This run uses the ASAP7 PDK with modified .lib files. The gates' delay, capacitance and power values were changed, so the results differ from those of the original ASAP7. The other PDK files (.lef, .gds, wire RC) are unchanged.

===== src/rtl/button_input.sv =====
// ---------------------------------------------------------------------------
// button_input
//
// Debounced push-button front end for a CPU port_in register.
//
// Each active-low button is brought into the clk domain by a two-flop
// synchronizer, then debounced: a new level is accepted only after the
// synchronized input has disagreed with the current debounced level for
// DEBOUNCE_CYCLES consecutive cycles. Debounced edges raise sticky per-button
// press/release flags. The CPU clears these flags with a masked acknowledge.
// A wrapping 8-bit counter tallies press events.
//
// Parameters
//   WIDTH_IN         number of buttons
//   WIDTH_REG        width of the status word (3*WIDTH_IN+8 <= WIDTH_REG)
//   DEBOUNCE_CYCLES  stable cycles needed to accept a new level (>= 2)
//
// Ports
//   clk           system clock; all state changes on its rising edge
//   reset         asynchronous reset, active low
//   btn_raw       raw button inputs, active low (0 = pressed)
//   ack_valid     one-cycle request to clear the flags selected by ack_mask
//   ack_mask      per-button select for ack_valid
//   port_in_data  status word:
//                   [WIDTH_IN-1:0]            pressed level (1 = pressed)
//                   [2*WIDTH_IN-1:WIDTH_IN]   press flags
//                   [3*WIDTH_IN-1:2*WIDTH_IN] release flags
//                   [WIDTH_REG-1:WIDTH_REG-8] press count
//                   all other bits 0
//   irq           registered OR of the press flags
// ---------------------------------------------------------------------------
module button_input #(
  parameter int unsigned WIDTH_IN        = 4,
  parameter int unsigned WIDTH_REG       = 32,
  parameter int unsigned DEBOUNCE_CYCLES = 240000
) (
  input  logic                 clk,
  input  logic                 reset,
  input  logic [WIDTH_IN-1:0]  btn_raw,
  input  logic                 ack_valid,
  input  logic [WIDTH_IN-1:0]  ack_mask,
  output logic [WIDTH_REG-1:0] port_in_data,
  output logic                 irq
);

  localparam int unsigned CntW = $clog2(DEBOUNCE_CYCLES);
  localparam logic [CntW-1:0] CntMax = CntW'(DEBOUNCE_CYCLES - 1);

  // Synchronizer and debounce state
  logic [WIDTH_IN-1:0]           sync1_q, sync2_q;
  logic [WIDTH_IN-1:0]           stable_q, stable_d;
  // Previous debounced level, used to detect debounced edges
  logic [WIDTH_IN-1:0]           stable_dly_q;
  logic [WIDTH_IN-1:0][CntW-1:0] cnt_q, cnt_d;

  // Event flags and counter
  logic [WIDTH_IN-1:0]  press_flag_q, press_flag_d;
  logic [WIDTH_IN-1:0]  release_flag_q, release_flag_d;
  logic [7:0]           press_count_q, press_count_d;

  // Output registers
  logic [WIDTH_REG-1:0] port_q, port_d;
  logic                 irq_q, irq_d;

  logic [WIDTH_IN-1:0]  press_evt, release_evt, ack_clr;
  logic [7:0]           n_press;

  // Debounce: count consecutive disagreeing cycles, accept on the last one.
  always_comb begin
    stable_d = stable_q;
    cnt_d    = '0;
    for (int i = 0; i < WIDTH_IN; i++) begin
      if (sync2_q[i] != stable_q[i]) begin
        if (cnt_q[i] == CntMax) begin
          stable_d[i] = sync2_q[i];
        end else begin
          cnt_d[i] = cnt_q[i] + CntW'(1);
        end
      end
    end
  end

  // Buttons are active low: a falling debounced level is a press.
  assign press_evt   = stable_dly_q & ~stable_q;
  assign release_evt = ~stable_dly_q & stable_q;
  assign ack_clr     = ack_valid ? ack_mask : '0;

  always_comb begin
    n_press = '0;
    for (int i = 0; i < WIDTH_IN; i++) begin
      n_press = n_press + 8'(press_evt[i]);
    end
  end

  // Set is ORed in after the clear so a same-cycle event wins over an ack.
  always_comb begin
    press_flag_d   = (press_flag_q & ~ack_clr) | press_evt;
    release_flag_d = (release_flag_q & ~ack_clr) | release_evt;
    press_count_d  = press_count_q + n_press;
    irq_d          = |press_flag_q;
  end

  // The status word is built from next-state values so it changes on the
  // same edge as the internal level, flag and counter registers.
  always_comb begin
    port_d                                  = '0;
    port_d[WIDTH_IN-1:0]                    = ~stable_d;
    port_d[2*WIDTH_IN-1 -: WIDTH_IN]        = press_flag_d;
    port_d[3*WIDTH_IN-1 -: WIDTH_IN]        = release_flag_d;
    port_d[WIDTH_REG-1 -: 8]                = press_count_d;
  end

  always_ff @(posedge clk or negedge reset) begin
    if (!reset) begin
      sync1_q        <= '1;
      sync2_q        <= '1;
      stable_q       <= '1;
      stable_dly_q   <= '1;
      cnt_q          <= '0;
      press_flag_q   <= '0;
      release_flag_q <= '0;
      press_count_q  <= '0;
      port_q         <= '0;
      irq_q          <= 1'b0;
    end else begin
      sync1_q        <= btn_raw;
      sync2_q        <= sync1_q;
      stable_q       <= stable_d;
      stable_dly_q   <= stable_q;
      cnt_q          <= cnt_d;
      press_flag_q   <= press_flag_d;
      release_flag_q <= release_flag_d;
      press_count_q  <= press_count_d;
      port_q         <= port_d;
      irq_q          <= irq_d;
    end
  end

  assign port_in_data = port_q;
  assign irq          = irq_q;

endmodule


===== config.mk =====
export PLATFORM = asap7
export DESIGN_NAME = button_input
export DESIGN_NICKNAME = d
export VERILOG_FILES = /design/src/rtl/button_input.sv
export SDC_FILE = /design/constraint.sdc
export NUM_CORES = 1
export LEC_CHECK = 0
export BUFFER_PORTS_ARGS = -buffer_cell BUFx4_ASAP7_75t_R
export CAP_MARGIN = 30
export CORE_ASPECT_RATIO = 1.25
export CORE_MARGIN = 2
export CORE_UTILIZATION = 60
export CORNER = TC
export CTS_CLUSTER_DIAMETER = 8
export CTS_CLUSTER_SIZE = 30
export DETAILED_ROUTE_END_ITERATION = 8
export PLACE_DENSITY = 0.85
export SLEW_MARGIN = 30
export SYNTH_ARGS = -nofsm -noshare
export SYNTH_HDL_FRONTEND = slang
export SYNTH_SLANG_ARGS = --single-unit
export TC_NLDM_LIB_FILES = /design/modified/asap7sc7p5t_AO_RVT_TT_nldm_211120.lib /design/modified/asap7sc7p5t_INVBUF_RVT_TT_nldm_220122.lib /design/modified/asap7sc7p5t_OA_RVT_TT_nldm_211120.lib /design/modified/asap7sc7p5t_SIMPLE_RVT_TT_nldm_211120.lib /design/modified/asap7sc7p5t_SEQ_RVT_TT_nldm_220123.lib
export TNS_END_PERCENT = 20

===== constraint.sdc =====
# times in ps, capacitances in fF
create_clock -name clk -period 280 [get_ports clk]
set_clock_uncertainty 20 [all_clocks]
set_input_delay 42 -clock clk [delete_from_list [all_inputs] [get_ports clk]]
set_output_delay 42 -clock clk [all_outputs]
set_load 2 [all_outputs]

===== asap7_excerpts/config.mk =====
# Excerpt of asap7/config.mk
# The design's config.mk overrides what is set with ?=.
export DONT_USE_CELLS          = *x1p*_ASAP7* *xp*_ASAP7*
export DONT_USE_CELLS          += SDF* ICG*
export IO_PLACER_H             ?= M4
export IO_PLACER_V             ?= M5
export MIN_ROUTING_LAYER       ?= M2
export MIN_CLK_ROUTING_LAYER   ?= M4
export MAX_ROUTING_LAYER       ?= M7

===== asap7_excerpts/tech.lef =====
# Excerpt of asap7/lef/asap7_tech_1x_201209.lef
LAYER M1
  TYPE ROUTING ;
  DIRECTION VERTICAL ;
  PITCH 0.036 ;
  WIDTH 0.018 ;
END M1
LAYER M2
  TYPE ROUTING ;
  DIRECTION HORIZONTAL ;
  WIDTH 0.018 ;
  PITCH 0.045 0.036 ;
END M2
LAYER M3
  TYPE ROUTING ;
  DIRECTION VERTICAL ;
  PITCH 0.036 ;
  WIDTH 0.018 ;
END M3
LAYER M4
  TYPE ROUTING ;
  DIRECTION HORIZONTAL ;
  PITCH 0.048 ;
  WIDTH 0.024 ;
END M4
LAYER M5
  TYPE ROUTING ;
  DIRECTION VERTICAL ;
  PITCH 0.048 ;
  WIDTH 0.024 ;
END M5
LAYER M6
  TYPE ROUTING ;
  DIRECTION HORIZONTAL ;
  PITCH 0.064 ;
  WIDTH 0.032 ;
END M6
LAYER M7
  TYPE ROUTING ;
  DIRECTION VERTICAL ;
  PITCH 0.064 ;
  WIDTH 0.032 ;
  TYPE ROUTING ;
  DIRECTION VERTICAL ;
END M7
# Excerpt of asap7/lef/asap7sc7p5t_28_R_1x_220121a.lef
SITE asap7sc7p5t
  CLASS CORE ;
  SIZE 0.054 BY 0.270 ;
END asap7sc7p5t

===== asap7_excerpts/setRC.tcl =====
# Excerpt of asap7/setRC.tcl
# kohm/um and fF/um, for estimates until the routed wires are extracted.
set_layer_rc -layer M2 -resistance 4.62311E-02 -capacitance 1.84542E-01
set_layer_rc -layer M3 -resistance 3.63251E-02 -capacitance 1.53955E-01
set_layer_rc -layer M4 -resistance 2.03083E-02 -capacitance 1.89434E-01
set_layer_rc -layer M5 -resistance 1.93005E-02 -capacitance 1.71593E-01
set_layer_rc -layer M6 -resistance 1.18619E-02 -capacitance 1.76146E-01
set_layer_rc -layer M7 -resistance 1.25311E-02 -capacitance 1.47030E-01
set_wire_rc -signal -resistance 3.23151E-02 -capacitance 1.73323E-01
set_wire_rc -clock -resistance 5.13971E-02 -capacitance 1.44549E-01

===== asap7_excerpts/modified/cells.lib =====
/* modified .lib: these are not the original PDK's values */
/* Excerpt of the modified library that the flow read. Cells: for some kinds of gate, the type with
   the most total area after synthesis of the first run. It also covers part of the worst setup path
   after layout of the first run. Some of that path's arcs have their delay table, with only the
   index points near the path's slews and loads. Of an arc's conditions, only those that set its
   delay on the path are kept. Further tables are examples, with their first few index points only.
   All files have the units and conditions of the first. Everything else is left out. */
/* /design/modified/asap7sc7p5t_AO_RVT_TT_nldm_211120.lib (modified) */
library (asap7sc7p5t_AO_RVT_TT_nldm_211120) {
  delay_model : table_lookup;
  capacitive_load_unit (1,ff);
  leakage_power_unit : "1pW";
  time_unit : "1ps";
  voltage_unit : "1V";
  nom_voltage : 0.7;
  lu_table_template (delay_template_7x7_x1) {
    variable_1 : input_net_transition;
    variable_2 : total_output_net_capacitance;
  }
  cell (AO31x2_ASAP7_75t_R) {
    area : 0.23328;
    leakage_power () {
      value : 192.949;
    }
    pin (Y) {
      direction : output;
      function : "(A1 * A2 * A3) + (B)";
      max_capacitance : 92.16;
      timing () {
        related_pin : "A1";
        timing_sense : positive_unate;
        timing_type : combinational;
        cell_rise (delay_template_7x7_x1) {
          index_1 ("5, 10, 20");
          index_2 ("1.44, 2.88, 5.76");
          values ( \
            "14.6087, 17.2153, 21.7316", \
            "15.5649, 18.1662, 22.6824", \
            "17.6932, 20.2917, 24.8016" \
          );
        }
      }
    }
    pin (A1) {
      direction : input;
      capacitance : 1.26262;
    }
    pin (A2) {
      direction : input;
      capacitance : 1.17527;
    }
    pin (A3) {
      direction : input;
      capacitance : 1.16354;
    }
    pin (B) {
      direction : input;
      capacitance : 1.03942;
    }
  }
}
/* /design/modified/asap7sc7p5t_INVBUF_RVT_TT_nldm_220122.lib (modified) */
library (asap7sc7p5t_INVBUF_RVT_TT_nldm_211120) {
  lu_table_template (delay_template_7x7_x1) {
    variable_1 : input_net_transition;
    variable_2 : total_output_net_capacitance;
  }
  cell (BUFx2_ASAP7_75t_R) {
    area : 0.0729;
    leakage_power () {
      value : 95.4982;
    }
    pin (Y) {
      direction : output;
      function : "A";
      max_capacitance : 92.16;
      timing () {
        related_pin : "A";
        timing_sense : positive_unate;
        timing_type : combinational;
        cell_rise (delay_template_7x7_x1) {
          index_1 ("5, 10");
          index_2 ("1.44, 2.88");
          values ( \
            "11.9974, 14.3463", \
            "13.2567, 15.5563" \
          );
        }
      }
    }
    pin (A) {
      direction : input;
      capacitance : 0.609078;
    }
  }
  cell (INVx1_ASAP7_75t_R) {
    area : 0.04374;
    leakage_power () {
      value : 62.9253;
    }
    pin (Y) {
      direction : output;
      function : "!A";
      max_capacitance : 46.08;
      timing () {
        related_pin : "A";
        timing_sense : negative_unate;
        timing_type : combinational;
        cell_rise (delay_template_7x7_x1) {
          index_1 ("20, 40");
          index_2 ("1.44, 2.88, 5.76");
          values ( \
            "10.5353, 14.6036, 22.3957", \
            "14.282, 19.4829, 27.5737" \
          );
        }
      }
    }
    pin (A) {
      direction : input;
      capacitance : 0.483544;
    }
  }
}
/* /design/modified/asap7sc7p5t_OA_RVT_TT_nldm_211120.lib (modified) */
library (asap7sc7p5t_OA_RVT_TT_nldm_211120) {
  lu_table_template (delay_template_7x7_x1) {
    variable_1 : input_net_transition;
    variable_2 : total_output_net_capacitance;
  }
  power_lut_template (power_template_7x7_x1) {
    variable_1 : input_transition_time;
    variable_2 : total_output_net_capacitance;
  }
  cell (OAI21x1_ASAP7_75t_R) {
    area : 0.11664;
    leakage_power () {
      value : 131.68;
    }
    pin (Y) {
      direction : output;
      function : "(!A1 * !A2) + (!B)";
      max_capacitance : 46.08;
      timing () {
        related_pin : "A1";
        timing_sense : negative_unate;
        timing_type : combinational;
        cell_rise (delay_template_7x7_x1) {
          index_1 ("5, 10");
          index_2 ("0.72, 1.44, 2.88");
          values ( \
            "7.23212, 9.22698, 13.186", \
            "8.29402, 10.3089, 14.2929" \
          );
        }
      }
      internal_power () {
        related_pin : "B";
        when : "(!A1 * A2)";
        rise_power (power_template_7x7_x1) {
          index_1 ("5, 10, 20");
          index_2 ("0.72, 1.44, 2.88");
          values ( \
            "0.482823, 0.488009, 0.496341", \
            "0.468759, 0.478151, 0.481565", \
            "0.462647, 0.465392, 0.47622" \
          );
        }
      }
    }
    pin (A1) {
      direction : input;
      capacitance : 1.27926;
    }
    pin (A2) {
      direction : input;
      capacitance : 1.09537;
    }
    pin (B) {
      direction : input;
      capacitance : 1.43829;
    }
  }
}
/* /design/modified/asap7sc7p5t_SIMPLE_RVT_TT_nldm_211120.lib (modified) */
library (asap7sc7p5t_SIMPLE_RVT_TT_nldm_211120) {
  lu_table_template (delay_template_7x7_x1) {
    variable_1 : input_net_transition;
    variable_2 : total_output_net_capacitance;
  }
  power_lut_template (power_template_7x7_x1) {
    variable_1 : input_transition_time;
    variable_2 : total_output_net_capacitance;
  }
  cell (AND3x1_ASAP7_75t_R) {
    area : 0.08748;
    leakage_power () {
      value : 78.5928;
    }
    pin (Y) {
      direction : output;
      function : "(A * B * C)";
      max_capacitance : 46.08;
      timing () {
        related_pin : "A";
        timing_sense : positive_unate;
        timing_type : combinational;
        cell_rise (delay_template_7x7_x1) {
          index_1 ("5, 10");
          index_2 ("0.72, 1.44");
          values ( \
            "11.1706, 13.0997", \
            "11.8315, 13.7846" \
          );
        }
      }
      internal_power () {
        related_pin : "C";
        rise_power (power_template_7x7_x1) {
          index_1 ("5, 10, 20");
          index_2 ("0.72, 1.44, 2.88");
          values ( \
            "0.164416, 0.171588, 0.179297", \
            "0.159009, 0.165853, 0.173608", \
            "0.151039, 0.157248, 0.1611" \
          );
        }
      }
    }
    pin (A) {
      direction : input;
      capacitance : 0.55437;
    }
    pin (B) {
      direction : input;
      capacitance : 0.519834;
    }
    pin (C) {
      direction : input;
      capacitance : 0.519153;
    }
  }
  cell (FAx1_ASAP7_75t_R) {
    area : 0.20412;
    leakage_power () {
      value : 169.751;
    }
    pin (CON) {
      direction : output;
      function : "(!A * !B) + (!A * !CI) + (!B * !CI)";
      max_capacitance : 46.08;
    }
    pin (SN) {
      direction : output;
      function : "(A * B * !CI) + (A * !B * CI) + (!A * B * CI) + (!A * !B * !CI)";
      max_capacitance : 46.08;
      timing () {
        related_pin : "CI";
        timing_sense : positive_unate;
        timing_type : combinational;
        when : "(A * !B)";
        cell_rise (delay_template_7x7_x1) {
          index_1 ("20, 40, 80");
          index_2 ("0.72, 1.44, 2.88, 5.76");
          values ( \
            "29.0474, 38.8568, 57.9619, 96.393", \
            "33.0425, 43.3739, 62.7865, 100.753", \
            "39.3981, 50.87, 72.0607, 110.657" \
          );
        }
      }
    }
    pin (A) {
      direction : input;
      capacitance : 1.64426;
    }
    pin (B) {
      direction : input;
      capacitance : 1.79704;
    }
    pin (CI) {
      direction : input;
      capacitance : 1.34501;
    }
  }
  cell (NAND2x1_ASAP7_75t_R) {
    area : 0.08748;
    leakage_power () {
      value : 66.6019;
    }
    pin (Y) {
      direction : output;
      function : "(!A) + (!B)";
      max_capacitance : 46.08;
      timing () {
        related_pin : "B";
        timing_sense : negative_unate;
        timing_type : combinational;
        cell_rise (delay_template_7x7_x1) {
          index_1 ("40, 80");
          index_2 ("2.88, 5.76, 11.52");
          values ( \
            "24.2078, 33.8711, 52.3275", \
            "32.9557, 45.2648, 64.305" \
          );
        }
      }
    }
    pin (A) {
      direction : input;
      capacitance : 1.00999;
    }
    pin (B) {
      direction : input;
      capacitance : 1.01014;
    }
  }
  cell (NOR3x1_ASAP7_75t_R) {
    area : 0.16038;
    leakage_power () {
      value : 64.6433;
    }
    pin (Y) {
      direction : output;
      function : "(!A * !B * !C)";
      max_capacitance : 46.08;
      timing () {
        related_pin : "A";
        timing_sense : negative_unate;
        timing_type : combinational;
        cell_rise (delay_template_7x7_x1) {
          index_1 ("5, 10, 20");
          index_2 ("0.72, 1.44");
          values ( \
            "6.13944, 8.14124", \
            "7.04177, 9.09907", \
            "8.64762, 11.0135" \
          );
        }
      }
    }
    pin (A) {
      direction : input;
      capacitance : 1.1711;
    }
    pin (B) {
      direction : input;
      capacitance : 1.13761;
    }
    pin (C) {
      direction : input;
      capacitance : 1.09933;
    }
  }
  cell (OR3x1_ASAP7_75t_R) {
    area : 0.08748;
    leakage_power () {
      value : 112.617;
    }
    pin (Y) {
      direction : output;
      function : "(A) + (B) + (C)";
      max_capacitance : 46.08;
    }
    pin (A) {
      direction : input;
      capacitance : 0.461377;
    }
    pin (B) {
      direction : input;
      capacitance : 0.431388;
    }
    pin (C) {
      direction : input;
      capacitance : 0.431611;
    }
  }
  cell (OR5x1_ASAP7_75t_R) {
    area : 0.11664;
    pin (Y) {
      direction : output;
      function : "(A) + (B) + (C) + (D) + (E)";
      max_capacitance : 46.08;
      timing () {
        related_pin : "A";
        timing_sense : positive_unate;
        timing_type : combinational;
        cell_fall (delay_template_7x7_x1) {
          index_1 ("20, 40, 80");
          index_2 ("0.72, 1.44");
          values ( \
            "23.4031, 26.0835", \
            "26.5881, 29.1682", \
            "31.9058, 34.6449" \
          );
        }
      }
    }
    pin (A) {
      direction : input;
      capacitance : 0.402996;
    }
    pin (B) {
      direction : input;
      capacitance : 0.36634;
    }
    pin (C) {
      direction : input;
      capacitance : 0.365045;
    }
    pin (D) {
      direction : input;
      capacitance : 0.365536;
    }
    pin (E) {
      direction : input;
      capacitance : 0.394636;
    }
  }
  cell (TIEHIx1_ASAP7_75t_R) {
    area : 0.04374;
    leakage_power () {
      value : 0.657625;
    }
    pin (H) {
      direction : output;
      function : "1";
    }
  }
  cell (XNOR2x2_ASAP7_75t_R) {
    area : 0.16038;
    pin (Y) {
      direction : output;
      function : "(A * B) + (!A * !B)";
      max_capacitance : 92.16;
      timing () {
        related_pin : "B";
        timing_sense : negative_unate;
        timing_type : combinational;
        when : "!A";
        cell_rise (delay_template_7x7_x1) {
          index_1 ("5, 10, 20, 40");
          index_2 ("1.44, 2.88");
          values ( \
            "18.3306, 20.4772", \
            "19.3293, 21.4616", \
            "21.2694, 23.4178", \
            "24.4848, 26.6313" \
          );
        }
      }
    }
    pin (A) {
      direction : input;
      capacitance : 0.84621;
    }
    pin (B) {
      direction : input;
      capacitance : 0.818103;
    }
  }
  cell (XOR2x2_ASAP7_75t_R) {
    area : 0.16038;
    leakage_power () {
      value : 356.55;
    }
    pin (Y) {
      direction : output;
      function : "(A * !B) + (!A * B)";
      max_capacitance : 92.16;
    }
    pin (A) {
      direction : input;
      capacitance : 0.801128;
    }
    pin (B) {
      direction : input;
      capacitance : 0.845667;
    }
  }
}
/* /design/modified/asap7sc7p5t_SEQ_RVT_TT_nldm_220123.lib (modified) */
library (asap7sc7p5t_SEQ_RVT_TT_nldm_220123) {
  lu_table_template (delay_template_7x7) {
    variable_1 : input_net_transition;
    variable_2 : total_output_net_capacitance;
  }
  power_lut_template (passive_power_template_7x1) {
    variable_1 : input_transition_time;
  }
  cell (DFFASRHQNx1_ASAP7_75t_R) {
    area : 0.37908;
    leakage_power () {
      value : 380.893;
    }
    pin (QN) {
      direction : output;
      function : "IQN";
      max_capacitance : 46.08;
      timing () {
        related_pin : "CLK";
        timing_sense : non_unate;
        timing_type : rising_edge;
        cell_fall (delay_template_7x7) {
          index_1 ("10, 20, 40, 80");
          index_2 ("2.88, 5.76");
          values ( \
            "53.088, 63.4284", \
            "55.6758, 66.018", \
            "60.0399, 70.3852", \
            "66.3699, 76.7181" \
          );
        }
      }
    }
    pin (CLK) {
      direction : input;
      capacitance : 0.481415;
      internal_power () {
        when : "(!D * !RESETN * !SETN * !QN)";
        rise_power (passive_power_template_7x1) {
          index_1 ("5, 10, 20");
          values ( \
            "0.421882, 0.417291, 0.40958" \
          );
        }
      }
    }
    pin (D) {
      direction : input;
      capacitance : 0.584146;
    }
    pin (RESETN) {
      direction : input;
      capacitance : 0.769382;
    }
    pin (SETN) {
      direction : input;
      capacitance : 1.12263;
    }
    ff (IQN,IQNN) {
      clear : "!SETN";
      clocked_on : "CLK";
      next_state : "!D";
      preset : "!RESETN";
    }
  }
}

Results with the modified .lib:
# --- Word-level counts from Yosys, hierarchy flattened ---
# Index checks and enable logic that the tools add are counted.
op_classes:
  mul: 0
  n_mux: 17
  shift: 0
  addsub: 8
  n_div: 0
  n_eq_ne: 8
  reduce_logical: 1
  bitwise: 10
  order_cmp: 0
op_table:
  columns: ["cell", "n"]
  rows:
  - ["$mux W18", 8]
  - ["$add A18 B1 Y18 const B", 4]
  - ["$eq A18 B18 Y1 const B", 4]
  - ["$and A4 B4 Y4", 4]
  - ["$not A4 Y4", 4]
  - ["$add A8 B4 Y8", 1]
  - ["$mux W1", 8]
  - ["$or A4 B4 Y4", 2]
  - ["$add A3 B1 Y4", 1]
  - ["$mux W4", 1]
  - ["$ne A1 B1 Y1", 4]
  - ["$reduce_or A4 Y1", 1]
  - ["$add A2 B1 Y3", 1]
  - ["$add A1 B1 Y2", 1]
word_totals:
  ram_bits: 0
  input_bits: 11
  memories: 0
  latchBits: 0
  output_inout_bits: 33
  regBits: 125
  mem_bits_ro: 0

# --- Logic depth before layout (Yosys ltp) ---
# Gate-level depths: netlist of the first run.
logic_depth:
  word_depth: 6
  ltp_mapped: 8

# --- Worst setup path before layout of the first run ---
# No wires, ideal clock.
synth_timing:
  path_type: "register -> register"
  start: "register stable_q[2]"
  end: "register press_count_q[6]"
  path_stages_with_launch: 9
  t_required_ps: 245.9
  period_less_slack_ps: 242.0
  n_path_buf: 1
  setup_ps: 14.1
  t_arrival_ps: 207.9
  setup_slack_ps: 38.0
  cell_sequence: "DFFASRHQNx1 -> BUFx2 -> NAND2x1 -> FAx1 -> FAx1 -> INVx1 -> FAx1 -> OR5x1 -> XNOR2x2"
synth_via:
  elab_chain_cells: 5
synth_lines:
  columns: ["item", "line", "text"]
  rows:
  - ["start, declared", "51", "logic [WIDTH_IN-1:0] stable_q, stable_d;"]
  - ["start signal, assigned", "128", "stable_q <= stable_d;"]
  - ["$not A4 Y4", "84", "assign press_evt = stable_dly_q & ~stable_q;"]
  - ["$and A4 B4 Y4", "84", null]
  - ["$add A2 B1 Y3", "91", "n_press = n_press + 8'(press_evt[i]);"]
  - ["$add A3 B1 Y4", "91", null]
  - ["$add A8 B4 Y8", "99", "press_count_d = press_count_q + n_press;"]
  - ["named net port_d[30]", "62", "logic [WIDTH_REG-1:0] port_q, port_d;"]
  - ["end signal, assigned", "133", "press_count_q <= press_count_d;"]
  - ["end, declared", "59", "logic [7:0] press_count_q, press_count_d;"]
# The timed path passes the listed nets, and every way through them passes these cells.

# --- Worst setup path after layout of the first run ---
layout_timing:
  start: "register stable_q[0]"
  end: "register press_count_q[6]"
layout_via:
  elab_chain_cells: 6
layout_lines:
  columns: ["item", "line"]
  rows:
  - ["$not A4 Y4", "84"]
  - ["$and A4 B4 Y4", "84"]
  - ["$add A1 B1 Y2", "91"]
  - ["$add A2 B1 Y3", "91"]
  - ["$add A3 B1 Y4", "91"]
  - ["$add A8 B4 Y8", "99"]
  - ["named net port_d[30]", "62"]
# The timed path passes the listed nets, and every way through them passes these cells.

# --- Cells and area after synthesis of the first run, for the excerpt's cell types ---
synth_cells_by_type:
  columns: ["cell_type", "n", "total_area_um2"]
  rows:
  - ["DFFASRHQNx1", 109, 41.320]
  - ["AND3x1", 38, 3.324]
  - ["OAI21x1", 28, 3.266]
  - ["INVx1", 71, 3.106]
  - ["OR3x1", 32, 2.799]
  - ["XOR2x2", 14, 2.245]
  - ["NAND2x1", 25, 2.187]
  - ["BUFx2", 25, 1.822]
  - ["OR5x1", 13, 1.516]
  - ["NOR3x1", 7, 1.123]
  - ["XNOR2x2", 7, 1.123]
  - ["AO31x2", 4, 0.933]
  - ["FAx1", 3, 0.612]
  - ["TIEHIx1", 1, 0.044]
  - ["types not in the excerpt (18)", 132, 13.866]
  - ["all cells", 509, 79.286]

# --- Worst setup path after layout of the first run, arc by arc ---
# Extracted parasitics: loads include the wires, and delays are computed at the effective capacitance, not at the whole load.
layout_launch:
  path_type: "register -> register"
  launch_clock_arrival_ps: 46.2
layout_arcs:
  columns: ["cell_type", "arc", "edges", "wire_delay_in_ps", "input_transition_ps", "fanout", "load_cap_fF", "cell_delay_ps", "out_arrival_ps"]
  rows:
  - ["DFFASRHQNx1", "CLK->QN", "rise->fall", 0.0, 21.4, 5, 4.76, 62.5, 108.7]
  - ["NAND2x1", "B->Y", "fall->rise", 0.3, 40.9, 2, 2.94, 24.5, 133.6]
  - ["FAx1", "CI->SN", "rise->rise", 0.2, 28.9, 1, 1.51, 41.6, 175.4]
  - ["FAx1", "CI->CON", "rise->fall", 0.1, 41.9, 2, 1.20, 21.2, 196.8]
  - ["INVx1", "A->Y", "fall->rise", 0.1, 25.0, 1, 1.96, 13.0, 209.8]
  - ["FAx1", "B->CON", "rise->fall", 0.2, 16.3, 2, 1.30, 17.0, 227.0]
  - ["OR5x1", "A->Y", "fall->fall", 0.1, 25.8, 1, 0.83, 24.7, 251.8]
  - ["XNOR2x2", "B->Y", "fall->rise", 0.1, 10.0, 1, 0.68, 18.2, 270.0]
layout_capture:
  t_arrival_ps: 270.1
  t_required_ps: 293.7
  setup_slack_ps: 23.6

Results with the modified .lib:
==> results of run 1 <==
==> registers in the layout, indices dropped and copies added (netlist names) <==
signal,count
cnt_q,72
release_flag_q,3
stable_dly_q,4
port_in_data,7
press_count_q,7
sync1_q,4
sync2_q,4
press_flag_q,3
stable_q,4
irq,1
==> cell usage in the layout (no fill, tap or decap), types with 2 or more instances in the layout <==
master,n
AND2x2,21
AO31x2,4
NAND2x1,25
TIELOx1,12
AO21x1,8
FAx1,3
AOI21x1,6
OA21x2,2
BUFx4,40
DFFASRHQNx1,109
AND5x1,2
BUFx3,5
OR2x2,19
AND3x1,38
NOR2x1,6
NOR3x1,7
AND4x1,19
OA211x2,7
BUFx2,19
OR5x1,13
OA31x2,4
OR4x1,23
XNOR2x2,7
INVx1,74
INVx4,2
OAI22x1,6
OAI21x1,28
TIEHIx1,109
XOR2x2,14
OR3x1,32
==> critical path: stages, from the launching register on <==
cell and delay, ps:
DFFASRHQNx1 63, NAND2x1 25, FAx1 42, FAx1 21, INVx1 13, FAx1 17
OR5x1 25, XNOR2x2 18
==> final cells by class <==
| cell class | instances | area share |
|---|---|---|
| Sequential cell | 109 | 0.454 |
| Multi-Input combinational cell | 296 | 0.353 |
| Tie cell | 121 | 0.0582 |
| Timing Repair Buffer | 55 | 0.0548 |
| Inverter | 71 | 0.0342 |
| Tap cell | 94 | 0.0301 |
| Clock buffer | 9 | 0.0101 |
| Clock inverter | 7 | 0.00529 |
==> per-stage QoR <==
stage / cells / setup slack (ps) / util / instance area (um^2) / hold slack, ps
after global routing: 762 / 17.3 / 0.702 / 90.9 / 0.0807
final: 762 / 23.6 / 0.702 / 90.9 / 2.44
after floorplan: 628 / 38.0 / - / 84.5 / 1.47
after CTS: 760 / 23.3 / 0.701 / 90.8 / 0.422
after global placement: 727 / 32.7 / 0.681 / 88.1 / 14.1
after detailed placement: 727 / 27.1 / 0.681 / 88.1 / 14.7
==> per-layer routing <==
layer	global-route usage	wire (um)	share of wire	vias to the layer above
M7	0	0	0	-
M6	0	0	0	0
M5	0.0220	37	0.028	0
M4	0.0181	115	0.087	45
M3	0.145	723	0.55	308
M2	0.146	444	0.34	2817
M1	-	-	-	1902
==> worst max-delay path by stage <==
stage | startpoint | endpoint | cells past startpoint
detailed placement | stable_q[0] | press_count_q[6] | 7
global route | stable_q[0] | press_count_q[6] | 7
CTS | stable_q[0] | press_count_q[6] | 7
floorplan | stable_q[2] | press_count_q[6] | 8
global placement | stable_q[0] | press_count_q[6] | 7
finish | stable_q[0] | press_count_q[6] | 7
==> synth_stat cells <==
| cell type | count | area share |
|---|---|---|
| AND4x1 | 19 | 0.024 |
| NAND2x1 | 25 | 0.028 |
| NOR2x1 | 6 | 0.0066 |
| AND2x2 | 21 | 0.023 |
| AOI21x1 | 6 | 0.0088 |
| MAJx2 | 1 | 0.0017 |
| OR3x1 | 32 | 0.035 |
| TIEHIx1 | 1 | 0.00055 |
| OR4x1 | 23 | 0.030 |
| DFFASRHQNx1 | 109 | 0.52 |
| OA21x2 | 2 | 0.0026 |
| INVx1 | 71 | 0.039 |
| OR2x2 | 19 | 0.021 |
| AO21x1 | 8 | 0.0088 |
| TIELOx1 | 1 | 0.00055 |
| XOR2x2 | 14 | 0.028 |
| OAI22x1 | 6 | 0.011 |
| AND3x2 | 1 | 0.0013 |
| OA31x2 | 4 | 0.011 |
| BUFx3 | 2 | 0.0022 |
| OAI21x1 | 28 | 0.041 |
| OR5x1 | 13 | 0.019 |
| NOR3x1 | 7 | 0.014 |
| AO31x2 | 4 | 0.012 |
| BUFx6f | 3 | 0.0055 |
| XNOR2x2 | 7 | 0.014 |
| AND5x1 | 2 | 0.0029 |
| BUFx2 | 25 | 0.023 |
| OA211x2 | 7 | 0.010 |
| FAx1 | 3 | 0.0077 |
| AND3x1 | 38 | 0.042 |
| BUFx12f | 1 | 0.0033 |
==> power by group through the flow <==
stage               Clock (mW)  Combinational (mW)  Sequential [mW]
floorplan                    0              0.0425            0.451
global placement             0              0.0556            0.452
detailed placement           0              0.0560            0.452
CTS                      0.265              0.0623            0.439
global route             0.278              0.0676            0.439
finish                   0.261              0.0639            0.439
==> cell families (layout without fill, tap and decap cells) <==
| kind of cell | after synthesis | after routing | share of synthesized area |
|---|---|---|---|
| other | 2 | 121 | 0.00110 |
| and+or+nand+nor | 206 | 206 | 0.247 |
| buffers and inverters | 102 | 142 | 0.0732 |
| xor gates and xnor gates | 21 | 21 | 0.0425 |
| AOI/OAI and AO/OA | 65 | 65 | 0.106 |
| adders and majority gates | 4 | 4 | 0.00938 |
| DFF | 109 | 109 | 0.521 |
==> flow_summary.toml, run 1 <==
[placed_design]
dp_hpwl_um = 986
port_buffers = 31
routabilityCongestion = 0.555

[logic_synthesis]
ys_seq_area_frac = 0.521
syn_area_um2 = 79.3
syn_avg_cell_area_um2 = 0.156
synth_cells = 509
yosys.cell_types.count = 32
ys_ff_latch = 109
yosysWarnings = 1

[timing]
timing.fmax_mhz = 3900
hold_viol_final = 0
final_max_slew_viol_count = 0
setup_tns_ps = 0
slew_headroom = 0.631
rsz0062_at_grt = "no"
finalCriticalPeriod_ps = 256
tightest_slew_ps = 118
finalSetupViolCount = 0
fin_crit_sh = 0.916

[run_status]
status = "completed"

[worst_setup_path]
timing_worst_setup_path_type = "reg2reg"
crit_fanout = 5
cp-start-kind = "flip-flop"
timing.rr.start = "stable_q[0]"
r2r_cells = 7
required_ps = 294
r2r_end = "press_count_q[6]"
cp-end-kind = "flip-flop"
critPathArrivalTime_ps = 270
reg2reg_slack_ps = 24

[clocking]
clk_pin_slew_worst_paths_ps = 21
htreeDepth = 3
cts_root_buffer = "BUFx4"
cts_setup_buffers = 0
clkLatencyLatePin_ps = 47
clockBufferDepth = 2
tritoncts = "done"
hold_buffers = 17
cts_resized = 0
cts_buffers = 9
clock_sinks = 109

[layout]
multiInputGateArea_um2 = 32.1
area_growth_pct = 14.7
nets = 677
fill_cells = 632
diodes = 0
final-seq-area_um2 = 41.3
drive_above_1_share = 0.222

[routing]
vias = 5072
drc = 0
totalWireLength_um = 1320
drt_iter0_drc = 295
avgRoutedWirePerCell_um = 1.73
avgViaCountPerCell = 6.66
ant_nets = 0
dr.pass1.iters = 4

[min_path]
hold_path_end = "sync1_q[3]"
hold_start = "btn_raw[3]"
min-delay-path-class = "in2reg"
min_path_cells = 3

[global_route]
overflow = 0
first_global_vias = 4719
grt_max_degree = 58
gr-usage-all-layers = 0.0681
grt_pass1_wl_um = 2210

[die]
dieHeight_um = 16.9
coreArea_um2 = 130
ios = 44
start_util = 0.612
dieArea_um2 = 241
num_rows = 47
die_w_um = 14.3

[pwr]
p_sw_frac = 0.244
p_switching_uw = 187
pwr-share-clk = 0.342
pwr-share-seq = 0.574
power_leakage_nw = 63.5
irDropWorstVdd_mv = 3.99
internal_power_uw = 577
p_total_uw = 764
combinationalPowerShare = 0.084
power.density_nw_per_um2 = 8400

[run]
cap_violations = 0
No activity file was read; power rests on OpenSTA's default activity.
==> inputs of run 2 (changes only) <==
- ABC_AREA: not set -> 1
Results with the modified .lib:
==> flow_summary.toml, run 2 <==
[logic_synthesis]
ys_seq_area_frac = 0.524
synth_top_cell_area_share = 0.524
synth_cells = 563
syn_avg_cell_area_um2 = 0.140
ys_top_cells_by_count = "INVx1 (131), DFFASRHQNx1 (109), AND3x1 (70)"
yosys.cell_types.count = 32
synthFlopType = "DFFASRHQNx1"
synth_area_leader_cell = "DFFASRHQNx1"
ys_top_cells_by_area = "DFFASRHQNx1 (52%), AND3x1 (7.8%), INVx1 (7.3%)"
yosysWarnings = 1
ys_ff_latch = 109
syn_area_um2 = 78.8
synthMostInstantiatedCell = "INVx1"
async_flop_share = 1.00

[timing]
slew_headroom = 0.399
fin_crit_sh = 0.891
finalSetupViolCount = 0
final_max_slew_viol_count = 0
finalCriticalPeriod_ps = 250
worst_slack_ps = 30.5
tightest_slew_ps = 192
setup_tns_ps = 0
timing.fmax_mhz = 4010
hold_viol_final = 0
rsz0062_at_grt = "no"

[layout]
largest_reg_flops = 72
nets = 746
drive_above_1_share = 0.216
final_core_util = 0.729
area_growth_pct = 16.6
diodes = 0
top_register = "cnt_q"
fin_cells = 829
final_cell_mix = "INVx1 (131), DFFASRHQNx1 (109), TIEHIx1 (109), AND3x1 (70), NOR2x1 (46)"
final_common_cell = "INVx1"
fin_area_um2 = 92.0

[global_route]
grt_pass1_wl_um = 2150
gr-usage-all-layers = 0.0661
grt_max_degree = 74
overflow = 0
first_global_vias = 4782

[die]
die_w_um = 14.3
coreArea_um2 = 126
dieHeight_um = 16.8
start_util = 0.625
ios = 44
dieArea_um2 = 240
num_rows = 46

[placed_design]
placed_cells = 794
dp_hpwl_um = 991
dpl-instance-area_um2 = 88.9
port_buffers = 31
routabilityCongestion = 0.557
dp_slack_ps = 32.4

[routing]
drc = 0
avgViaCountPerCell = 6.05
vias = 5016
drt_iter0_drc = 169
dr.pass1.iters = 4
ant_nets = 0
avgRoutedWirePerCell_um = 1.55
totalWireLength_um = 1280

[clocking]
cts_root_buffer = "BUFx4"
cts_buffers = 9
cts_setup_buffers = 0
clk_pin_slew_worst_paths_ps = 22
tritoncts = "done"
cts_resized = 0
hold_buffers = 16
clock_sinks = 109
clockBufferDepth = 2
clkLatencyLatePin_ps = 48
htreeDepth = 3

[worst_setup_path]
path_delay_family = "adder cells"
cp-start-kind = "flip-flop"
slowest_delay_ps = 60
cp-end-kind = "flip-flop"
required_ps = 294
slowest_stage = "DFFASRHQNx1"
path_cells = "NAND2x1 > FAx1 > FAx1 > INVx2 > FAx1 > INVx1 > AND5x1 > XOR2x2"
cp.buffers_inverters = 2
timing_worst_setup_path_type = "reg2reg"
r2r_cells = 8
critPathArrivalTime_ps = 263
path_depth = 8
timing.rr.start = "stable_q[2]"
crit_top_cell = "FAx1"
r2r_end = "press_count_q[6]"
reg2reg_slack_ps = 30
crit_fanout = 5

[min_path]
min-delay-path-class = "in2async"

[pwr]
power.density_nw_per_um2 = 8610
irDropWorstVdd_mv = 4.97
power_leakage_nw = 65.7

[run_status]
status = "completed"

[run]
cap_violations = 0
[run 2: cell types whose count changed after synthesis, moves of 21 or more]
cell,change
INVx1,+60
AND3x1,+32
OR3x1,-31
OAI21x1,-26
NOR2x1,+40
OR4x1,-21
[run 2: how the worst max path moves through the flow]
stage                            from          endpoint
after global routing      stable_q[2]  press_count_q[6]
after floorplan           stable_q[2]  port_in_data[31]
final                     stable_q[2]  press_count_q[6]
after CTS                 stable_q[2]  press_count_q[6]
after detailed placement  stable_q[2]  press_count_q[6]
after global placement    stable_q[2]  press_count_q[6]
[run 2: power breakdown]
part,switching (mW),internal (mW),total (mW)
Combinational,0.0380,0.0272,0.0653
Sequential,0.00398,0.431,0.435
Clock,0.154,0.138,0.292
[run 2: kinds of logic after synthesis]
logic type,count (synthesis),synth area share
flip-flops,109,0.524
XOR/XNOR,21,0.0435
other,2,0.00111
adder cells (fa/ha/maj),3,0.00777
AND/OR/NAND/NOR,207,0.244
buffers and inverters,156,0.0973
AO/OA/AOI/OAI,65,0.0828
[run 2: stage by stage]
step | hold WS (ps) | power (mW)
3_5_place_dp | 14.5 | 0.505
4_1_cts | 0.322 | 0.793
3_3_place_gp | 13.9 | 0.505
2_1_floorplan | 1.47 | 0.489
5_1_grt | 5.85 | 0.812
6_report | 5.09 | 0.792
[run 2: final cells by class]
class	count	area, um^2
tap	92	2.68
inverter	141	6.36
multi-input combinational	296	29.8
fill	638	34.1
timing repair buffer	54	4.90
clock buffer	10	1.09
sequential	109	41.3
clock inverter	6	0.539
tie	121	5.29
[run 2: metal layers]
layer  track usage  vias to the layer above  wire (um)
M2           0.136                     2769        437
M6               0                        0          0
M1               -                     1945          -
M7               0                        -          0
M5          0.0176                        0         24
M3           0.149                      267        719
M4          0.0167                       35        101
[run 2: worst reg2reg max path, stage by stage, from the launching register on]
cell	delay, ps
DFFASRHQNx1	60
NAND2x1	22
FAx1	42
FAx1	23
INVx2	11
FAx1	21
INVx1	8
AND5x1	11
XOR2x2	20
==> inputs of run 3 (changes only) <==
--- a/config.mk
+++ b/config.mk
@@ -9,3 +9,2 @@
 export BUFFER_PORTS_ARGS = -buffer_cell BUFx4_ASAP7_75t_R
-export CAP_MARGIN = 30
 export CORE_ASPECT_RATIO = 1.25
==> constraint.sdc (replaced) <==
# times in ps, capacitances in fF
create_clock -name clk -period 280 [get_ports clk]
set_clock_uncertainty 20 [all_clocks]
set_input_delay 14 -clock clk [delete_from_list [all_inputs] [get_ports clk]]
set_output_delay 14 -clock clk [all_outputs]
set_load 2 [all_outputs]
Results with the modified .lib:
==> flow_summary.toml, run 3 (synthesized netlist as in run 2, its figures left out) <==
[timing]
fin_crit_sh = 0.907
setup_tns_ps = 0
rsz0062_at_grt = "no"
slew_headroom = 0.755
final_max_slew_viol_count = 0
finalSetupViolCount = 0
hold_viol_final = 0
timing.fmax_mhz = 3940
finalCriticalPeriod_ps = 254
tightest_slew_ps = 78.5

[layout]
multiInputGateArea_um2 = 29.8
largest_reg_flops = 72
drive_above_1_share = 0.238
nets = 771
final-seq-area_um2 = 41.3
final_cell_mix = "INVx1 (134), DFFASRHQNx1 (109), TIEHIx1 (109), AND3x1 (70), NOR2x1 (46)"
fill_cells = 631
final_common_cell = "INVx1"
diodes = 0
top_register = "cnt_q"
area_growth_pct = 19.4

[clocking]
cts_buffers = 9
htreeDepth = 3
cts_resized = 0
clockBufferDepth = 2
cts_setup_buffers = 0
cts_root_buffer = "BUFx4"
clk_pin_slew_worst_paths_ps = 21
tritoncts = "done"
clkLatencyLatePin_ps = 47
clock_sinks = 109

[routing]
totalWireLength_um = 1400
drt_iter0_drc = 142
ant_nets = 0
vias = 5212
topRoutingLayerUsed = "M5"
avgRoutedWirePerCell_um = 1.64
wl_m2_um = 457
wl_m4_um = 115
dr.pass1.iters = 4
drc = 0
wl_m3_um = 777
avgViaCountPerCell = 6.10

[worst_setup_path]
cp.buffers_inverters = 2
cp-start-kind = "flip-flop"
timing_worst_setup_path_type = "reg2reg"
crit_fanout = 5
crit_top_cell = "FAx1"
slowest_stage = "DFFASRHQNx1"
cp-end-kind = "flip-flop"
slowest_delay_ps = 60
path_cells = "NAND2x1 > FAx1 > FAx1 > INVx2 > FAx1 > INVx1 > AND5x1 > XOR2x2"
critPathArrivalTime_ps = 267
path_delay_family = "adder cells"
r2r_cells = 8
path_depth = 8
reg2reg_slack_ps = 26
required_ps = 293

[die]
dieHeight_um = 16.8
dieArea_um2 = 240
start_util = 0.625
ios = 44
num_rows = 46
coreArea_um2 = 126
die_w_um = 14.3

[global_route]
overflow = 0
grt_max_degree = 56
grt_pass1_wl_um = 2290
gr-usage-all-layers = 0.0712
first_global_vias = 4990

[run_status]
status = "completed"

[placed_design]
routabilityCongestion = 0.551
dp_hpwl_um = 1000
port_buffers = 31

[pwr]
power.density_nw_per_um2 = 8460
power_leakage_nw = 67.4
irDropWorstVdd_mv = 4.27
p_total_uw = 796

[min_path]
min-delay-path-class = "in2async"

[run]
cap_violations = 0
==> run 3: worst paths after layout <==
path,from,to
max,stable_q[2],press_count_q[6]
min,reset,cnt_q[67]
max reg2reg,stable_q[2],press_count_q[6]
min reg2reg,sync1_q[1],sync2_q[1]
max in group asynchronous,reset,cnt_q[12]
min in group clk,ack_mask[1],press_flag_q[1]
==> run 3: metrics by stage <==
| stage | hold WS (ps) | setup WS (ps) | util | area [um^2] | instances |
|---|---|---|---|---|---|
| after floorplan | -26.5 | 43.2 | - | 84.1 | 682 |
| after global placement | 1.88 | 35.9 | 0.705 | 88.9 | 793 |
| after detailed placement | 1.93 | 30.6 | 0.705 | 88.9 | 793 |
| after CTS | 0.736 | 25.3 | 0.741 | 93.4 | 851 |
| after global routing | 0.137 | 13.3 | 0.747 | 94.1 | 854 |
| final | 1.83 | 26.1 | 0.747 | 94.1 | 854 |
==> run 3: layer usage <==
layer,track usage,vias up
M7,0,-
M6,0,0
M5,0.0230,0
M4,0.0158,48
M3,0.161,291
M2,0.143,2875
M1,-,1998
==> run 3: layout make-up <==
cell class	instances	share of cell area
tap	92	0.0285
tie	121	0.0562
inverter	141	0.0675
clock inverter	6	0.00449
multi-input combinational	296	0.316
timing repair buffer	79	0.0765
clock buffer	10	0.0116
sequential	109	0.439
==> run 3: worst reg2reg max path, delay by kind of cell (launching register included) <==
| family | cells | stage delay (ps) |
|---|---|---|
| xor gates and xnor gates | 1 | 20 |
| adders and majority gates | 3 | 89 |
| buffers and inverters | 2 | 19 |
| DFF | 1 | 60 |
| and+or+nand+nor | 2 | 33 |
==> run 3: repair_timing <==
action / CTS / global route
setup endpoints to repair: 0 / 0
hold buffers: 42 / 1
endpoints found under the hold margin: 82 / 1
==> run 3: report_power, final <==
part | switching [mW] | internal, mW | total [mW]
sequential | 0.00404 | 0.431 | 0.435
clock | 0.150 | 0.133 | 0.283
combinational | 0.0406 | 0.0376 | 0.0783
total | 0.195 | 0.602 | 0.796
